Note: the PDK is modified. The flow below ran on IHP SG13G2 with a modified .lib file, in which the cells' delays, pin capacitances and power were randomly rescaled. The results are therefore not those of the original IHP SG13G2. The other PDK files (.lef, .gds, wire RC) are unchanged.

[config.mk]
export PLATFORM = ihp-sg13g2
export DESIGN_NAME = pixel_mem_arbiter
export DESIGN_NICKNAME = d
export VERILOG_FILES = /design/src/rtl/pixel_mem_arbiter_pkg.sv /design/src/rtl/pixel_mem_arbiter_rr_arb2.sv /design/src/rtl/pixel_mem_arbiter.sv
export SDC_FILE = /design/constraint.sdc
export NUM_CORES = 1
export LEC_CHECK = 0
export BUFFER_PORTS_ARGS = -buffer_cell sg13g2_buf_4
export CAP_MARGIN = 30
export CORE_ASPECT_RATIO = 0.8
export CORE_MARGIN = 17
export CORE_UTILIZATION = 43
export CTS_CLUSTER_DIAMETER = 150
export CTS_CLUSTER_SIZE = 5
export DETAILED_ROUTE_END_ITERATION = 6
export LIB_FILES = /design/modified/sg13g2_stdcell_typ_1p20V_25C.lib
export PLACE_DENSITY_LB_ADDON = 0.2
export RECOVER_POWER = 25
export SETUP_SLACK_MARGIN = 0.05
export SKIP_CTS_REPAIR_TIMING = 1
export SKIP_LAST_GASP = 1
export SLEW_MARGIN = 20
export SYNTH_ARGS = -nofsm -noshare
export SYNTH_HDL_FRONTEND = slang
export SYNTH_SLANG_ARGS = --single-unit
[constraint.sdc]
create_clock -name clk -period 2.3 [get_ports clk]
set_clock_uncertainty 0.15 [all_clocks]
set_input_delay 0.575 -clock clk [delete_from_list [all_inputs] [get_ports clk]]
set_output_delay 0.575 -clock clk [all_outputs]
set_load 0.005 [all_outputs]
[src/rtl/pixel_mem_arbiter_pkg.sv]
// pixel_mem_pkg: shared constants and types for the pixel memory arbiter.
//   PIXELS_TOTAL  number of valid pixel byte addresses (5 banks x BANK_DEPTH)
//   BANK_DEPTH    bytes per memory bank
//   ADDR_W        pixel byte address width
//   stateT        arbiter FSM states
//   grantT        identity of the most recently granted requester
package pixel_mem_pkg;

   localparam int ADDR_W       = 20;
   localparam int BANK_DEPTH   = 65000;
   localparam int NUM_BANKS    = 5;
   localparam int PIXELS_TOTAL = BANK_DEPTH * NUM_BANKS;

   typedef enum logic [1:0] {
      IDLE   = 2'd0,
      CPU_RD = 2'd1,
      BURST  = 2'd2
   } stateT;

   typedef enum logic {
      GNT_CPU  = 1'b0,
      GNT_STRM = 1'b1
   } grantT;

endpackage

[src/rtl/pixel_mem_arbiter_rr_arb2.sv]
// rr_arb2: two-input round-robin arbiter (CPU vs. pixel streamer).
//   clk, rst_n   clock, asynchronous active-low reset
//   enable       arbiter may accept a request this cycle
//   reqCpu       CPU request valid
//   reqStrm      streamer request valid
//   update       a request is accepted this cycle; record the winner
//   readyCpu     CPU may be accepted this cycle
//   readyStrm    streamer may be accepted this cycle
// A ready only drops for the loser of a tie; a lone requester always sees
// ready while enabled. The last-grant register starts at GNT_STRM so the
// CPU wins the first tie after reset.
module rr_arb2
   import pixel_mem_pkg::*;
(
   input  logic clk,
   input  logic rst_n,
   input  logic enable,
   input  logic reqCpu,
   input  logic reqStrm,
   input  logic update,
   output logic readyCpu,
   output logic readyStrm
);

   grantT lastGrant;
   logic  tie;
   logic  preferCpu;

   assign tie       = reqCpu && reqStrm;
   assign preferCpu = (lastGrant == GNT_STRM);
   assign readyCpu  = enable && !(tie && !preferCpu);
   assign readyStrm = enable && !(tie && preferCpu);

   always_ff @(posedge clk or negedge rst_n) begin
      if (!rst_n) begin
         lastGrant <= GNT_STRM;
      end else if (update) begin
         lastGrant <= (reqCpu && readyCpu) ? GNT_CPU : GNT_STRM;
      end
   end

endmodule

[src/rtl/pixel_mem_arbiter.sv]
// pixel_mem_arbiter: shares the read-only pixel memory between the CPU load
// path (single reads) and the pixel streamer (bursts of len+1 pixels).
//   cpu_req_*    CPU read request (valid/ready), 20-bit byte address
//   cpu_rsp_*    one-cycle response pulse, zero-extended pixel, error flag
//   strm_req_*   burst request (valid/ready): first address, beats minus one
//   strm_rsp_*   beat stream (valid/ready) with pixel, error flag and last
//   mem_addr     address to the data memory, decoded from state
//   mem_rdata    combinational memory data, pixel in bits 7:0
//   busy         arbiter is serving a transaction
//   dbgState     current FSM state for observation
// Handshakes: a request transfers on a rising edge where valid && ready;
// requesters hold valid and payload until that edge. A stream beat transfers
// where strm_rsp_valid && strm_rsp_ready and is held stable until then. The
// CPU response has no backpressure. Addresses >= PIXELS_TOTAL are never read:
// they return data 0 with the error flag set.
module pixel_mem_arbiter #(
   parameter int PIXELS_TOTAL = pixel_mem_pkg::PIXELS_TOTAL,
   parameter int LEN_W        = 4
) (
   input  logic                 clk,
   input  logic                 rst_n,
   input  logic                 cpu_req_valid,
   input  logic [19:0]          cpu_req_addr,
   output logic                 cpu_req_ready,
   output logic                 cpu_rsp_valid,
   output logic [31:0]          cpu_rsp_data,
   output logic                 cpu_rsp_err,
   input  logic                 strm_req_valid,
   input  logic [19:0]          strm_req_addr,
   input  logic [LEN_W-1:0]     strm_req_len,
   output logic                 strm_req_ready,
   output logic                 strm_rsp_valid,
   input  logic                 strm_rsp_ready,
   output logic [7:0]           strm_rsp_data,
   output logic                 strm_rsp_err,
   output logic                 strm_rsp_last,
   output logic [19:0]          mem_addr,
   input  logic [31:0]          mem_rdata,
   output logic                 busy,
   output pixel_mem_pkg::stateT dbgState
);

   import pixel_mem_pkg::*;

   stateT            state;
   logic [19:0]      addrQ;
   logic [19:0]      burstAddr;
   logic [LEN_W-1:0] beatCnt;

   logic             idle;
   logic             cpuAcc;
   logic             strmAcc;
   logic             issue;
   logic             rdErr;
   logic [7:0]       rdPixel;
   logic             unusedRdata;

   assign idle     = (state == IDLE);
   assign busy     = !idle;
   assign dbgState = state;

   rr_arb2 uArb (
      .clk      (clk),
      .rst_n    (rst_n),
      .enable   (idle),
      .reqCpu   (cpu_req_valid),
      .reqStrm  (strm_req_valid),
      .update   (cpuAcc || strmAcc),
      .readyCpu (cpu_req_ready),
      .readyStrm(strm_req_ready)
   );

   assign cpuAcc  = cpu_req_valid && cpu_req_ready;
   assign strmAcc = strm_req_valid && strm_req_ready;

   // The memory only ever sees an address registered in this block.
   always_comb begin
      mem_addr = '0;
      case (state)
         CPU_RD:  mem_addr = addrQ;
         BURST:   mem_addr = burstAddr;
         default: mem_addr = '0;
      endcase
   end

   assign rdErr       = ({12'd0, mem_addr} >= PIXELS_TOTAL);
   assign rdPixel     = rdErr ? 8'd0 : mem_rdata[7:0];
   assign unusedRdata = ^mem_rdata[31:8];

   // A new beat may be loaded when the output slot is empty or being drained.
   assign issue = (state == BURST) && (!strm_rsp_valid || strm_rsp_ready);

   always_ff @(posedge clk or negedge rst_n) begin
      if (!rst_n) begin
         state          <= IDLE;
         addrQ          <= '0;
         burstAddr      <= '0;
         beatCnt        <= '0;
         cpu_rsp_valid  <= 1'b0;
         cpu_rsp_data   <= '0;
         cpu_rsp_err    <= 1'b0;
         strm_rsp_valid <= 1'b0;
         strm_rsp_data  <= '0;
         strm_rsp_err   <= 1'b0;
         strm_rsp_last  <= 1'b0;
      end else begin
         cpu_rsp_valid <= 1'b0;

         // The beat register is independent of state so the final beat keeps
         // holding under backpressure after the FSM has returned to IDLE.
         if (issue) begin
            strm_rsp_valid <= 1'b1;
            strm_rsp_data  <= rdPixel;
            strm_rsp_err   <= rdErr;
            strm_rsp_last  <= (beatCnt == '0);
            burstAddr      <= burstAddr + 20'd1;
            beatCnt        <= beatCnt - LEN_W'(1);
         end else if (strm_rsp_ready) begin
            strm_rsp_valid <= 1'b0;
         end

         case (state)
            IDLE: begin
               if (cpuAcc) begin
                  addrQ <= cpu_req_addr;
                  state <= CPU_RD;
               end else if (strmAcc) begin
                  burstAddr <= strm_req_addr;
                  beatCnt   <= strm_req_len;
                  state     <= BURST;
               end
            end
            CPU_RD: begin
               cpu_rsp_valid <= 1'b1;
               cpu_rsp_data  <= {24'd0, rdPixel};
               cpu_rsp_err   <= rdErr;
               state         <= IDLE;
            end
            BURST: begin
               if (issue && (beatCnt == '0)) begin
                  state <= IDLE;
               end
            end
            default: state <= IDLE;
         endcase
      end
   end

endmodule

[ihp-sg13g2_excerpts/config.mk]
# Excerpt of ihp-sg13g2/config.mk
# The design's config.mk overrides what is set with ?=.
export DONT_USE_CELLS += \
sg13g2_lgcp_1 \
sg13g2_sighold \
sg13g2_slgcp_1 \
sg13g2_dfrbp_2
export IO_PLACER_V ?= Metal2
export IO_PLACER_H ?= Metal3
export CORE_MARGIN ?= 17.5
export PLACE_DENSITY ?= 0.65
export MIN_ROUTING_LAYER    ?= Metal2
export MAX_ROUTING_LAYER    ?= Metal5
[ihp-sg13g2_excerpts/tech.lef]
# Excerpt of ihp-sg13g2/lef/sg13g2_tech.lef
LAYER Metal1
  TYPE ROUTING ;
  DIRECTION HORIZONTAL ;
  PITCH 0.42 ;
  WIDTH 0.16 ;
END Metal1
LAYER Metal2
  TYPE ROUTING ;
  DIRECTION VERTICAL ;
  PITCH 0.48 ;
  WIDTH 0.20 ;
END Metal2
LAYER Metal3
  TYPE ROUTING ;
  DIRECTION HORIZONTAL ;
  PITCH 0.42 ;
  WIDTH 0.20 ;
END Metal3
LAYER Metal4
  TYPE ROUTING ;
  DIRECTION VERTICAL ;
  PITCH 0.48 ;
  WIDTH 0.20 ;
END Metal4
LAYER Metal5
  TYPE ROUTING ;
  DIRECTION HORIZONTAL ;
  PITCH 0.42 ;
  WIDTH 0.20 ;
END Metal5
# Excerpt of ihp-sg13g2/lef/sg13g2_stdcell.lef
SITE CoreSite
  CLASS CORE ;
  SIZE 0.48 BY 3.78 ;
END CoreSite
[ihp-sg13g2_excerpts/setRC.tcl]
# Excerpt of ihp-sg13g2/setRC.tcl
# Resistance in kohm and capacitance in pF, per um of wire. Final timing uses extracted values instead.
set_layer_rc -layer Metal2 -resistance 2.53519E-03 -capacitance 1.69121E-04
set_layer_rc -layer Metal3 -resistance 1.54329E-03 -capacitance 1.82832E-04
set_layer_rc -layer Metal4 -resistance 6.31424E-04 -capacitance 1.66454E-04
set_layer_rc -layer Metal5 -resistance 6.84051E-04 -capacitance 8.57431E-05
set_wire_rc -signal -resistance 2.07259E-03 -capacitance 1.73072E-04
set_wire_rc -clock -resistance 2.48603E-03 -capacitance 1.44812E-04
[ihp-sg13g2_excerpts/modified/cells.lib]
/* modified .lib: these are not the original PDK's values */
/* An excerpt, not the whole library; the values are the modified ones that the flow read. Cells:
   for some kinds of gate, the type with the most total area after synthesis of run 1. It also
   covers part of the worst setup path after layout of run 1. Delay tables are given for some arcs
   of that path, cut to the rows and columns near its slews and loads. Where several tables fit an
   arc's edges, the slowest sets its delay; tables that set no delay on this path are left out. The
   other tables are samples, cut to their first index points. Other cells, attributes and tables are
   omitted. */
/* /design/modified/sg13g2_stdcell_typ_1p20V_25C.lib (modified) */
library (sg13g2_stdcell_typ_1p20V_25C) {
  delay_model : table_lookup;
  capacitive_load_unit (1,pf);
  leakage_power_unit : "1pW";
  time_unit : "1ns";
  voltage_unit : "1V";
  nom_voltage : 1.2;
  power_lut_template (POWER_7x7ds1) {
    variable_1 : input_transition_time;
    variable_2 : total_output_net_capacitance;
  }
  lu_table_template (TIMING_DELAY_7x7ds1) {
    variable_1 : input_net_transition;
    variable_2 : total_output_net_capacitance;
  }
  power_lut_template (passive_POWER_7x1ds1) {
    variable_1 : input_transition_time;
  }
  cell (sg13g2_a22oi_1) {
    area : 10.8486;
    cell_leakage_power : 183.302;
    pin (Y) {
      direction : "output";
      function : "!((A1*A2)+(B1*B2))";
      timing () {
        related_pin : "A2";
        timing_sense : negative_unate;
        timing_type : combinational;
        when : "(A1 * B1)";
        cell_fall (TIMING_DELAY_7x7ds1) {
          index_1 ("0.0186, 0.0966, 0.174");
          index_2 ("0.001, 0.0234, 0.039");
          values ( \
            "0.0508014, 0.15052, 0.217934", \
            "0.0824997, 0.189718, 0.257555", \
            "0.104065, 0.224011, 0.294329" \
          );
        }
      }
      internal_power () {
        related_pin : "B2";
        rise_power (POWER_7x7ds1) {
          index_1 ("0.0186, 0.0966");
          index_2 ("0.001, 0.0234");
          values ( \
            "0.00242259, 0.00265135", \
            "0.00217468, 0.00243967" \
          );
        }
      }
    }
    pin (A1) {
      direction : "input";
      capacitance : 0.0030105;
      rise_capacitance : 0.00298815;
      fall_capacitance : 0.00303285;
    }
    pin (A2) {
      direction : "input";
      capacitance : 0.00300282;
      rise_capacitance : 0.00305265;
      fall_capacitance : 0.002953;
    }
    pin (B1) {
      direction : "input";
      capacitance : 0.00294673;
      rise_capacitance : 0.0030798;
      fall_capacitance : 0.00281368;
    }
    pin (B2) {
      direction : "input";
      capacitance : 0.00292493;
      rise_capacitance : 0.00298643;
      fall_capacitance : 0.00286344;
    }
  }
  cell (sg13g2_and2_1) {
    area : 9.072;
    cell_leakage_power : 217.424;
    pin (X) {
      direction : "output";
      function : "(A*B)";
      timing () {
        related_pin : "A";
        timing_sense : positive_unate;
        timing_type : combinational;
        cell_rise (TIMING_DELAY_7x7ds1) {
          index_1 ("0.0186, 0.0966, 0.174");
          index_2 ("0.001, 0.0234, 0.039");
          values ( \
            "0.052375, 0.106715, 0.14124", \
            "0.0778049, 0.132914, 0.167379", \
            "0.0944927, 0.150254, 0.184898" \
          );
        }
      }
    }
    pin (A) {
      direction : "input";
      capacitance : 0.00256799;
      rise_capacitance : 0.00256981;
      fall_capacitance : 0.00256615;
    }
    pin (B) {
      direction : "input";
      capacitance : 0.00256148;
      rise_capacitance : 0.00261539;
      fall_capacitance : 0.00250757;
    }
  }
  cell (sg13g2_buf_1) {
    area : 7.2576;
    cell_leakage_power : 131.277;
    pin (X) {
      direction : "output";
      function : "A";
      timing () {
        related_pin : "A";
        timing_sense : positive_unate;
        timing_type : combinational;
        cell_rise (TIMING_DELAY_7x7ds1) {
          index_1 ("0.0186, 0.0966, 0.174");
          index_2 ("0.0234, 0.039, 0.0648");
          values ( \
            "0.125693, 0.173191, 0.251593", \
            "0.162659, 0.210234, 0.288512", \
            "0.186149, 0.233634, 0.312044" \
          );
        }
      }
    }
    pin (A) {
      direction : "input";
      capacitance : 0.00230866;
      rise_capacitance : 0.00233858;
      fall_capacitance : 0.00227873;
    }
  }
  cell (sg13g2_buf_4) {
    area : 14.5152;
    pin (X) {
      direction : "output";
      function : "A";
      timing () {
        related_pin : "A";
        timing_sense : positive_unate;
        timing_type : combinational;
        cell_rise (TIMING_DELAY_7x7ds1) {
          index_1 ("0.0186, 0.0966");
          index_2 ("0.001, 0.0936, 0.156");
          values ( \
            "0.0772403, 0.159654, 0.207638", \
            "0.122693, 0.206396, 0.25413" \
          );
        }
      }
    }
    pin (A) {
      direction : "input";
      capacitance : 0.00377619;
      rise_capacitance : 0.00393638;
      fall_capacitance : 0.00361601;
    }
  }
  cell (sg13g2_dfrbpq_1) {
    area : 48.9888;
    cell_leakage_power : 750.459;
    pin (Q) {
      direction : "output";
      function : "IQ";
      timing () {
        related_pin : "CLK";
        timing_sense : non_unate;
        timing_type : rising_edge;
        cell_rise (TIMING_DELAY_7x7ds1) {
          index_1 ("0.0186, 0.0966");
          index_2 ("0.001, 0.0234, 0.039");
          values ( \
            "0.168817, 0.23928, 0.286062", \
            "0.209394, 0.280478, 0.327385" \
          );
        }
      }
    }
    pin (CLK) {
      direction : "input";
      capacitance : 0.00254811;
      rise_capacitance : 0.0027318;
      fall_capacitance : 0.00233379;
      internal_power () {
        rise_power (passive_POWER_7x1ds1) {
          index_1 ("0.0186, 0.0966");
          values ( \
            "0.00994212, 0.00959445" \
          );
        }
      }
    }
    pin (D) {
      direction : "input";
      capacitance : 0.00130605;
      rise_capacitance : 0.00129677;
      fall_capacitance : 0.00131534;
    }
    pin (RESET_B) {
      direction : "input";
      capacitance : 0.00467973;
      rise_capacitance : 0.00468886;
      fall_capacitance : 0.00467211;
    }
    ff (IQ,IQN) {
      clear : "RESET_B'";
      clocked_on : "CLK";
      next_state : "D";
    }
  }
  cell (sg13g2_inv_1) {
    area : 5.4432;
    cell_leakage_power : 81.9042;
    pin (Y) {
      direction : "output";
      function : "!(A)";
      timing () {
        related_pin : "A";
        timing_sense : negative_unate;
        timing_type : combinational;
        cell_rise (TIMING_DELAY_7x7ds1) {
          index_1 ("0.0186, 0.0966");
          index_2 ("0.001, 0.0234, 0.039");
          values ( \
            "0.0162461, 0.0670686, 0.101228", \
            "0.0314684, 0.100629, 0.13615" \
          );
        }
      }
    }
    pin (A) {
      direction : "input";
      capacitance : 0.00226529;
      rise_capacitance : 0.00230617;
      fall_capacitance : 0.00222441;
    }
  }
  cell (sg13g2_mux2_1) {
    area : 18.144;
    cell_leakage_power : 310.387;
    pin (X) {
      direction : "output";
      function : "(!S*A0)+(S*A1)";
      timing () {
        related_pin : "A0";
        timing_sense : positive_unate;
        timing_type : combinational;
        cell_rise (TIMING_DELAY_7x7ds1) {
          index_1 ("0.0186, 0.0966");
          index_2 ("0.001, 0.0234, 0.039");
          values ( \
            "0.0707639, 0.134018, 0.173778", \
            "0.102573, 0.166126, 0.205972" \
          );
        }
      }
      internal_power () {
        related_pin : "S";
        rise_power (POWER_7x7ds1) {
          index_1 ("0.0186, 0.0966, 0.174");
          index_2 ("0.001, 0.0234, 0.039");
          values ( \
            "0.00916754, 0.00955194, 0.00957972", \
            "0.00907528, 0.0094402, 0.00949918", \
            "0.00904377, 0.00933718, 0.00939939" \
          );
        }
      }
    }
    pin (A0) {
      direction : "input";
      capacitance : 0.00255811;
      rise_capacitance : 0.00259717;
      fall_capacitance : 0.00251903;
    }
    pin (A1) {
      direction : "input";
      capacitance : 0.00265384;
      rise_capacitance : 0.00269275;
      fall_capacitance : 0.00261493;
    }
    pin (S) {
      direction : "input";
      capacitance : 0.00464629;
      rise_capacitance : 0.00468886;
      fall_capacitance : 0.00460371;
    }
  }
  cell (sg13g2_nand2_1) {
    area : 7.2576;
    cell_leakage_power : 147.867;
    pin (Y) {
      direction : "output";
      function : "!(A*B)";
      timing () {
        related_pin : "A";
        timing_sense : negative_unate;
        timing_type : combinational;
        cell_rise (TIMING_DELAY_7x7ds1) {
          index_1 ("0.0186, 0.0966");
          index_2 ("0.001, 0.0234");
          values ( \
            "0.0154482, 0.059065", \
            "0.0297198, 0.0880688" \
          );
        }
      }
    }
    pin (A) {
      direction : "input";
      capacitance : 0.00265506;
      rise_capacitance : 0.00269343;
      fall_capacitance : 0.00261668;
    }
    pin (B) {
      direction : "input";
      capacitance : 0.00273987;
      rise_capacitance : 0.00284835;
      fall_capacitance : 0.00263138;
    }
  }
  cell (sg13g2_nor2_1) {
    area : 7.2576;
    cell_leakage_power : 95.362;
    pin (Y) {
      direction : "output";
      function : "!(A+B)";
    }
    pin (A) {
      direction : "input";
      capacitance : 0.00307109;
      rise_capacitance : 0.0030423;
      fall_capacitance : 0.00309987;
    }
    pin (B) {
      direction : "input";
      capacitance : 0.00294825;
      rise_capacitance : 0.0030227;
      fall_capacitance : 0.00287379;
    }
  }
  cell (sg13g2_nor2b_2) {
    area : 12.7008;
    pin (Y) {
      direction : "output";
      function : "!(A+!B_N)";
      timing () {
        related_pin : "B_N";
        timing_sense : positive_unate;
        timing_type : combinational;
        cell_rise (TIMING_DELAY_7x7ds1) {
          index_1 ("0.0186, 0.0966, 0.174, 0.3294");
          index_2 ("0.001, 0.0468");
          values ( \
            "0.0447777, 0.12197", \
            "0.0664529, 0.143712", \
            "0.0808431, 0.158555", \
            "0.101971, 0.180594" \
          );
        }
      }
    }
    pin (A) {
      direction : "input";
      capacitance : 0.00572837;
      rise_capacitance : 0.00588626;
      fall_capacitance : 0.00557048;
    }
    pin (B_N) {
      direction : "input";
      capacitance : 0.00270727;
      rise_capacitance : 0.00275227;
      fall_capacitance : 0.00266228;
    }
  }
  cell (sg13g2_o21ai_1) {
    area : 9.072;
    cell_leakage_power : 238.083;
    pin (Y) {
      direction : "output";
      function : "!((A1+A2)*B1)";
      timing () {
        related_pin : "A1";
        timing_sense : negative_unate;
        timing_type : combinational;
        cell_rise (TIMING_DELAY_7x7ds1) {
          index_1 ("0.0186, 0.0966, 0.174");
          index_2 ("0.001, 0.0234");
          values ( \
            "0.0715204, 0.239281", \
            "0.102023, 0.273954", \
            "0.121856, 0.303629" \
          );
        }
      }
    }
    pin (A1) {
      direction : "input";
      capacitance : 0.00229265;
      rise_capacitance : 0.00235564;
      fall_capacitance : 0.00222967;
    }
    pin (A2) {
      direction : "input";
      capacitance : 0.00227161;
      rise_capacitance : 0.00239873;
      fall_capacitance : 0.00214449;
    }
    pin (B1) {
      direction : "input";
      capacitance : 0.00218255;
      rise_capacitance : 0.00224374;
      fall_capacitance : 0.00212136;
    }
  }
  cell (sg13g2_or2_1) {
    area : 9.072;
    cell_leakage_power : 194.173;
    pin (X) {
      direction : "output";
      function : "(A+B)";
      timing () {
        related_pin : "A";
        timing_sense : positive_unate;
        timing_type : combinational;
        cell_rise (TIMING_DELAY_7x7ds1) {
          index_1 ("0.0186, 0.0966, 0.174");
          index_2 ("0.001, 0.0234");
          values ( \
            "0.0445297, 0.0966494", \
            "0.073889, 0.126422", \
            "0.0928226, 0.146043" \
          );
        }
      }
    }
    pin (A) {
      direction : "input";
      capacitance : 0.00209844;
      rise_capacitance : 0.00209041;
      fall_capacitance : 0.00210646;
    }
    pin (B) {
      direction : "input";
      capacitance : 0.00195255;
      rise_capacitance : 0.00199662;
      fall_capacitance : 0.00190848;
    }
  }
  cell (sg13g2_tielo) {
    area : 7.2576;
    cell_leakage_power : 54.9556;
    pin (L_LO) {
      direction : "output";
      function : "0";
    }
  }
  cell (sg13g2_xnor2_1) {
    area : 14.5152;
    cell_leakage_power : 190.872;
    pin (Y) {
      direction : "output";
      function : "!(A^B)";
      timing () {
        related_pin : "A";
        timing_sense : non_unate;
        timing_type : combinational;
        cell_rise (TIMING_DELAY_7x7ds1) {
          index_1 ("0.0186, 0.0966, 0.174");
          index_2 ("0.001, 0.0234");
          values ( \
            "0.0397092, 0.136083", \
            "0.0598146, 0.159566", \
            "0.0723045, 0.179848" \
          );
        }
      }
    }
    pin (A) {
      direction : "input";
      capacitance : 0.00427256;
      rise_capacitance : 0.00429778;
      fall_capacitance : 0.00424734;
    }
    pin (B) {
      direction : "input";
      capacitance : 0.00386712;
      rise_capacitance : 0.0038833;
      fall_capacitance : 0.00385093;
    }
  }
}
(results with the modified .lib)
Word-level counts from Yosys, hierarchy flattened

Cells that the tools add are included.

Register bits: 68
Latch bits: 0
Memory bits (writable): 0
ROM bits: 0
Bits of input ports: 81
Output and inout bits: 70
Logic and storage cells: 58
Memories kept: 0

$add $sub $neg: 2
Multipliers: 0
Div/mod/pow operators: 0
Magnitude comparators: 1
Equality and inequality tests: 4
Shifts and indexed selects: 0
Muxes and demuxes: 18
Bitwise gates (word level): 0
Reductions and logical operators: 21

Operator list:

| cell                    | number |
|---|---|
| $mux W20                | 4 |
| $pmux W20 S2            | 1 |
| $add A20 B1 Y20 const B | 1 |
| $ge A20 B19 Y1 const B  | 1 |
| $mux W4                 | 4 |
| $logic_and A1 B1 Y1     | 9 |
| $mux W8                 | 1 |
| $mux W2                 | 3 |
| $logic_not A1 Y1        | 5 |
| $logic_not A4 Y1        | 1 |
| $mux W1                 | 4 |
| $pmux W2 S2             | 1 |
| $reduce_and A2 Y1       | 2 |
| $sub A4 B1 Y4 const B   | 1 |
| $ne A3 B1 Y1 const B    | 1 |
| $eq A2 B1 Y1 const B    | 1 |
| $eq A2 B2 Y1 const B    | 1 |
| $logic_not A2 Y1        | 1 |
| $logic_or A1 B1 Y1      | 2 |
| $ne A2 B1 Y1 const B    | 1 |
| $reduce_bool A2 Y1      | 1 |

Longest topological paths before layout

Gate-level depths: netlist of run 1.

Word-level depth: 8
Gate-level depth with buffers: 8
Mapped depth without buffers: 6

Modules after synthesis

From an unflattened synthesis of run 1, not the netlist that was laid out.

Cell total of the unflattened synthesis: 409
Area, all modules: 6790.4 um^2

Modules (own cells, without submodules):

| module            | instances | cells an instance | area each (um^2) | sequential area each (um^2) |
|---|---|---|---|---|
| pixel_mem_arbiter | 1         | 399               | 6668.8           | 3282.2 |
| rr_arb2           | 1         | 10                | 121.6            | 49.0 |

Worst setup path after synthesis of run 1

OpenSTA, ideal clock, no wires.

Path type: reg-to-output
Start: reg state[0] (netlist: dbgState[0])
End: out mem_addr[12]
Arrival: 0.809 ns
Path slack: 0.766 ns
Cell stages (with the launch flop): 7
Path through: dfrbpq_1 buf_8 nor2b_2 buf_2 buf_1 a22oi_1 inv_1

Word-level cells in the longest chain between the ends: 2
Elaborated cells between the ends (all ways): 3
Those cells by class: eq/ne: 2; mux: 1

RTL lines:

| element                                      | line                     | RTL |
|---|---|---|
| from (decl)                                  | pixel_mem_arbiter.sv:45  | `stateT state;` |
| from (signal assigned)                       | pixel_mem_arbiter.sv:95  | `state <= IDLE;` |
| from (signal assigned)                       | pixel_mem_arbiter.sv:126 | `state <= CPU_RD;` |
| from (signal assigned)                       | pixel_mem_arbiter.sv:130 | `state <= BURST;` |
| $eq A2 B2 Y1 or $eq A2 B1 Y1 (tied branches) | pixel_mem_arbiter.sv:79  | `case (state)` |
| $pmux W20 S2 *                               | pixel_mem_arbiter.sv:79  |  |
| to (decl)                                    | pixel_mem_arbiter.sv:37  | `output logic [19:0] mem_addr,` |

Every way passes the cells marked *; elsewhere a longest branch is shown, timed or not.

Worst setup path after layout of run 1

Start: reg state[1] (netlist: dbgState[1])
End: out mem_addr[0]

Same word-level chain as after synthesis.

Use of the excerpt's cells after synthesis of run 1

Instances and area:

| cell             | number | total area (um^2) |
|---|---|---|
| dfrbpq_1         | 68     | 3331.2 |
| mux2_1           | 20     | 362.9 |
| a22oi_1          | 30     | 325.5 |
| buf_1            | 42     | 304.8 |
| xnor2_1          | 16     | 232.2 |
| nand2_1          | 30     | 217.7 |
| nor2_1           | 29     | 210.5 |
| inv_1            | 35     | 190.5 |
| and2_1           | 17     | 154.2 |
| o21ai_1          | 6      | 54.4 |
| or2_1            | 5      | 45.4 |
| buf_4            | 2      | 29.0 |
| nor2b_2          | 1      | 12.7 |
| tielo            | 1      | 7.3 |
| other types (20) | 131    | 1457.0 |
| total            | 433    | 6935.3 |

Slew, load and delay along the final worst setup path of run 1

With extracted wires. A load is pins plus wire; the timer also models wire resistance, so a delay can differ from the table's value at that load.

Path type: reg-to-output
Launch clock arrival: 0.3250 ns

Arc by arc:

| cell     | arc    | edge in and out | wire delay to the input (ns) | input transition (ns) | fanout | load capacitance (pF) | cell delay (ns) |
|---|---|---|---|---|---|---|---|
| dfrbpq_1 | CLK->Q | rise->rise      | 0.0000                       | 0.0301                | 5      | 0.0218                | 0.2400 |
| nor2b_2  | B_N->Y | rise->rise      | 0.0003                       | 0.1032                | 6      | 0.0297                | 0.1160 |
| buf_1    | A->X   | rise->rise      | 0.0004                       | 0.0824                | 6      | 0.0273                | 0.1675 |
| buf_1    | A->X   | rise->rise      | 0.0004                       | 0.1278                | 6      | 0.0241                | 0.1742 |
| a22oi_1  | A2->Y  | rise->fall      | 0.0002                       | 0.1143                | 1      | 0.0058                | 0.1111 |
| inv_1    | A->Y   | fall->rise      | 0.0001                       | 0.0827                | 1      | 0.0053                | 0.0414 |
| buf_4    | A->X   | rise->rise      | 0.0000                       | 0.0322                | 1      | 0.0101                | 0.0932 |

Arrival: 1.2701 ns
Required time: 1.5750 ns
Path slack: 0.3049 ns

(results with the modified .lib)
==> impl_results.md, run 1 <==
- Die Ht: 148 um
- Root buffer cell: buf_8
- Pin count of the biggest net entering global routing: 17
- CTS tree: built
- Overflow after GRT: 0
- DRT iter0 DRCs: 185
- Final-report max-slew violation count: 0
- Starting Density: 44.7%
- VDD IR-drop max: 0.0262 V
- Slew @ Worst Pin: 0.281 ns
- Clock buffer depth: 2
- Fmax achieved: 0.501 GHz
- Vias in the first global route: 3,602
- Layout cell share with drive strength beyond 1: 22.8%
- Most common cell after layout, fill and taps aside: buf_4
- Worst-path clk slew: 0.03 ns
- HP Class: reg -> reg
- Yosys top cell area share: 48.0%
- GRT Overall Usage: 8.19%
- First-pass GRT wire length: 23,900 um
- Synth area leader: dfrbpq_1
- Final #Nets: 654
- Comb pwr share: 31.5%
- Sequential fraction of the synthesis area: 48.0%
- Clock latency on the worst-skew pair: 0.33 ns
- Area Overhead vs Synth: 34.7%
- Drt drc: 0
- Vias: 3,279
- Max-slew headroom: 88.8%
- Final ANT Viol Nets: 0
- Final min period: 2.00 ns
- Post-Syn Instances: 433
- Pwr Density: 667 nW/um^2
- Die area: 26,000 um^2
- Hold path start: cpu_rsp_err
- Core area: 15,500 um^2
- DRT Metal2 WL: 7610 um
- Outcome: finished, violations left
- Tot Pwr: 6.23 mW
- Vias per inst: 5.62
- Setup TNS: 0 ns
- #FFs+latches synth: 68
- Yosys synthesis warning count: 1
- Crit path cell chain: nor2b_2, buf_1, buf_1, a22oi_1, inv_1, buf_4
- H-tree depth: 4
- Final Hold Fails: 0
- CP Max Fanout: 6
- Num rows: 29
- Routed WL: 15,400 um
- Clk pwr share: 29.6%
- Port Buffers: 102
- Internal: 4.63 mW
- Syn_area_per_cell: 16.0 um^2
- Synth area leaders: dfrbpq_1 48%, mux2_1 5.2%, a22oi_1 4.7%
- Critical-path top delay cell: dfrbpq_1
- Antenna violations before repair: 0
- Reg power frac: 38.8%
- Post-DR wirelength/cell: 26.4 um
- MaxCap Viol Count: 0
- Metal4 wire length: 173 um
- Crit path arrival time: 1.27 ns
- Gpl congestion: 0.538
- DPL Wire Length: 12,300 um
- Setup crit end kind: primary output
- Metal3 WL: 7610 um
- Mapped Area: 6940 um^2
- Total clock sinks: 68
- Total iterations of the first detailed-routing run: 4
- Tap cells: 0
- Netlist cell types: 34
- Worst stage delay on the critical path: 0.24 ns
- Cell mode on critical path: buf_1
- Pleak: 487 nW
- Tcrit/Tclk final: 86.7%
- Most frequent cells in the layout: 100 x buf_4, 68 x dfrbpq_1, 47 x buf_1, 35 x inv_1
- Clock buffer count from CTS: 17
- Die width: 176 um
- RSZ-0062 raised after global routing: no
- Net Sw Frac: 25.7%
- Startpoint types: register
- Max-fanout violation count: 1
- Net Switching: 1.60 mW
- Top_reg_cell synth: dfrbpq_1
- # diodes: 0
- Failing checks: fanout limit
- Worst Setup SP: dbgState[1]
- CP required: 1.57 ns
- FF-to-FF Start: dbgState[0]
- IO Pins: 151
- Critical path class: reg -> out
- Final setup vio count: 0
==> sequential cells by signal, summed over array words and instances (netlist names) <==
signal / cells
addrQ: 20
beatCnt: 4
burstAddr: 20
cpu_rsp_data: 8
cpu_rsp_err: 1
cpu_rsp_valid: 1
dbgState: 2
strm_rsp_data: 8
strm_rsp_err: 1
strm_rsp_last: 1
strm_rsp_valid: 1
uArb.lastGrant: 1
==> worst max-delay path: cells and delay by family, from the launching register on <==
kind / cells / cell delay, ns
simple gates: 1 / 0.12
buf+inv: 4 / 0.47
flops: 1 / 0.24
compound gates: 1 / 0.11
==> area by class of cell <==
| cell class | count | area, um^2 |
|---|---|---|
| Fill cell | 813 | 6180 |
| Sequential cell | 68 | 3330 |
| Multi-Input combinational cell | 279 | 2980 |
| Timing Repair Buffer | 147 | 1790 |
| Clock buffer | 29 | 858 |
| Inverter | 36 | 201 |
| Tie cell | 24 | 174 |
==> power groups by stage <==
stage,Combinational [mW],Sequential (mW),Clock (mW)
after floorplan,1.09,2.34,0
after global placement,1.93,2.42,0
after detailed placement,1.96,2.43,0
after CTS,1.98,2.42,1.86
after global routing,2.18,2.48,1.91
final,1.96,2.42,1.85
==> cell usage after synthesis, types with 2 or more instances <==
library cell	count
a21o_1	9
a21oi_1	26
a221oi_1	10
a22oi_1	30
and2_1	17
and3_1	3
and4_1	3
buf_1	42
buf_2	3
buf_4	2
buf_8	2
dfrbpq_1	68
inv_1	35
mux2_1	20
nand2_1	30
nand2b_1	3
nand3_1	19
nand3b_1	12
nand4_1	5
nor2_1	29
nor2b_1	10
nor3_1	7
nor4_1	7
o21ai_1	6
or2_1	5
xnor2_1	16
xor2_1	7
==> cell families (layout without fill, tap and decap cells) <==
family          after synthesis  in the layout  share of synthesized area [%]
compound gates               81             81                           12.6
xor+xnor                     23             23                           4.81
buf+inv                      85            212                           8.79
flops                        68             68                           48.0
mux                          20             20                           5.23
other cells                   1             24                          0.105
simple gates                155            155                           20.4
==> through the flow <==
stage	std cells	instance area (um^2)	setup WS, ns	hold slack [ns]	utilization (%)
after floorplan	456	7100	0.766	0.113	-
after global placement	554	8500	0.601	0.117	54.8
after detailed placement	554	8500	0.598	0.119	54.8
after CTS	583	9360	0.293	0.129	60.3
after global routing	583	9340	0.199	0.147	60.2
final	583	9340	0.305	0.130	60.2
==> final timing paths <==
path / slack, ns / cells after the start / endpoint
worst max-delay path: 0.30 / 6 / mem_addr[0]
worst min-delay path: 0.13 / 2 / cpu_rsp_err
worst max register to register: 0.64 / 8 / cpu_rsp_data[6]
worst min register to register: 0.13 / 2 / cpu_rsp_err
max in group asynchronous: 0.98 / 3 / burstAddr[6]
min in group asynchronous: 0.44 / 1 / beatCnt[2]
==> layer usage <==
layer   GRT usage, %  part of all wire, %  vias to the layer above
Metal5             0                    0                        -
Metal3          14.4                   49                       28
Metal4             0                  1.1                        0
Metal1             -                    -                     1785
Metal2          18.9                   49                     1466
No activity file was read; power rests on OpenSTA's default activity.
==> inputs of run 2 (changes only) <==
--- a/config.mk
+++ b/config.mk
@@ -16,6 +16,7 @@
 export LIB_FILES = /design/modified/sg13g2_stdcell_typ_1p20V_25C.lib
 export PLACE_DENSITY_LB_ADDON = 0.2
 export RECOVER_POWER = 25
+export REMOVE_ABC_BUFFERS = 1
 export SETUP_SLACK_MARGIN = 0.05
 export SKIP_CTS_REPAIR_TIMING = 1
 export SKIP_LAST_GASP = 1
(results with the modified .lib)
==> run 2 against run 1 <==
Against the previous run:
- the flow still finishes with violations (fanout limit)
- first-iteration DRC count shrank 4.3%
- combinational power is essentially flat
- critical path depth is the same
- clock power is essentially flat
- via count grew 3.0%
- cell count grew 0.34%
- die area is the same
- non-clock buffer count grew 2
- largest cell class unchanged
- largest power group unchanged
==> impl_results.md, run 2 (same netlist as run 1, synthesis figures left out) <==
- Outcome: finished, violations left
- Failing checks: fanout limit
- Tcrit/Tclk final: 85.0%
- Die area: 26,000 um^2
- Starting Density: 44.7%
- Final Hold Fails: 0
- Clock latency on the worst-skew pair: 0.33 ns
- HP Class: reg -> reg
- Critical path class: reg -> out
- Die Ht: 148 um
- Port Buffers: 102
- Top flop regs: addrQ x20, burstAddr x20
- Dpl cells: 556
- Metal4 global-route usage: 0.0877%
- Setup TNS: 0 ns
- Gpl congestion: 0.535
- Clock buffer depth: 2
- Vias per inst: 5.78
- Clock buffer count from CTS: 17
- Pin count of the biggest net entering global routing: 17
- DPL Wire Length: 12,400 um
- CP required: 1.57 ns
- H-tree depth: 4
- Max-slew headroom: 86.6%
- GR Util Metal2: 19.6%
- Final min period: 1.95 ns
- First-pass GRT wire length: 23,700 um
- MaxCap Viol Count: 0
- GRT Overall Usage: 8.10%
- RSZ-0062 raised after global routing: no
- CP Max Fanout: 8
- Final setup vio count: 0
- Slew @ Worst Pin: 0.337 ns
- Root buffer cell: buf_8
- Overflow after GRT: 0
- Startpoint types: register
- Drt drc: 0
- Fmax achieved: 0.512 GHz
- Global-route track usage on Metal3: 13.4%
- Final-layout fill cell count: 818
- Setup crit end kind: primary output
- Worst-path clk slew: 0.03 ns
- CTS tree: built
- IO Pins: 151
- Post-DR wirelength/cell: 26.2 um
- Vias: 3,379
- # diodes: 0
- Gr busiest metal: Metal2
- Pleak: 485 nW
- Total iterations of the first detailed-routing run: 4
- Area Overhead vs Synth: 35.1%
- Final Util: 60.4%
- Vias in the first global route: 3,489
- Final #Nets: 656
- Total clock sinks: 68
- Layout cell share with drive strength beyond 1: 23.1%
- Core area: 15,500 um^2
- Final-report max-slew violation count: 0
- Most frequent cells in the layout: 102 x buf_4, 68 x dfrbpq_1, 47 x buf_1, 35 x inv_1
- VDD IR-drop max: 0.00765 V
- Non-filler cells, final: 585
- Crit path arrival time: 1.23 ns
- Final ANT Viol Nets: 0
- DRT iter0 DRCs: 177
- Die width: 176 um
- Num rows: 29
- Routed WL: 15,300 um
- Max-fanout violation count: 1
- Pwr Density: 664 nW/um^2
- Antenna violations before repair: 0
- Tap cells: 0
- Most common cell after layout, fill and taps aside: buf_4
## run 2: power breakdown
part           switching [mW]  total [mW]  internal (mW)
logic                   0.875        1.96           1.09
registers               0.286        2.41           2.13
clock network           0.425        1.84           1.42
total                    1.59        6.22           4.63
## run 2: per-stage QoR
stage | hold WS (ns) | instance area (um^2) | setup WS [ns] | total power, mW
2_1_floorplan | 0.113 | 6700 | 0.542 | 3.30
4_1_cts | 0.151 | 9380 | 0.359 | 6.27
3_5_place_dp | 0.141 | 8520 | 0.550 | 4.40
6_report | 0.148 | 9370 | 0.346 | 6.22
5_1_grt | 0.168 | 9370 | 0.254 | 6.57
3_3_place_gp | 0.130 | 8520 | 0.553 | 4.36
## run 2: metal layers
metal	routed length (um)	share of wire (%)	vias to the layer above
Metal2	7930	52	1515
Metal5	0	0	-
Metal3	7070	46	68
Metal4	318	2.1	0
Metal1	-	-	1796
## run 2: critical path: stages (launching register included)
cell,delay (ns)
dfrbpq_1,0.28
nand2b_1,0.11
inv_4,0.05
buf_1,0.16
a22oi_1,0.16
inv_1,0.05
buf_4,0.09
## run 2: final timing paths
kind	slack [ns]	depth (start not counted)	startpoint	to
hold / removal	0.15	2	strm_rsp_last	strm_rsp_last
setup / recovery	0.35	6	dbgState[0]	mem_addr[10]
min in group asynchronous	0.56	2	rst_n	cpu_rsp_data[7]
setup reg to reg	0.50	8	dbgState[0]	cpu_rsp_data[4]
hold reg to reg	0.15	2	strm_rsp_last	strm_rsp_last
max in group asynchronous	1.08	3	rst_n	burstAddr[0]
## run 2: area by class of cell
| type | count | area (um^2) | area share (%) |
|---|---|---|---|
| Sequential cell | 68 | 3330 | 35.6 |
| Clock buffer | 29 | 858 | 9.16 |
| Timing Repair Buffer | 149 | 1820 | 19.4 |
| Multi-Input combinational cell | 279 | 2980 | 31.8 |
| Tie cell | 24 | 174 | 1.86 |
| Inverter | 36 | 201 | 2.15 |
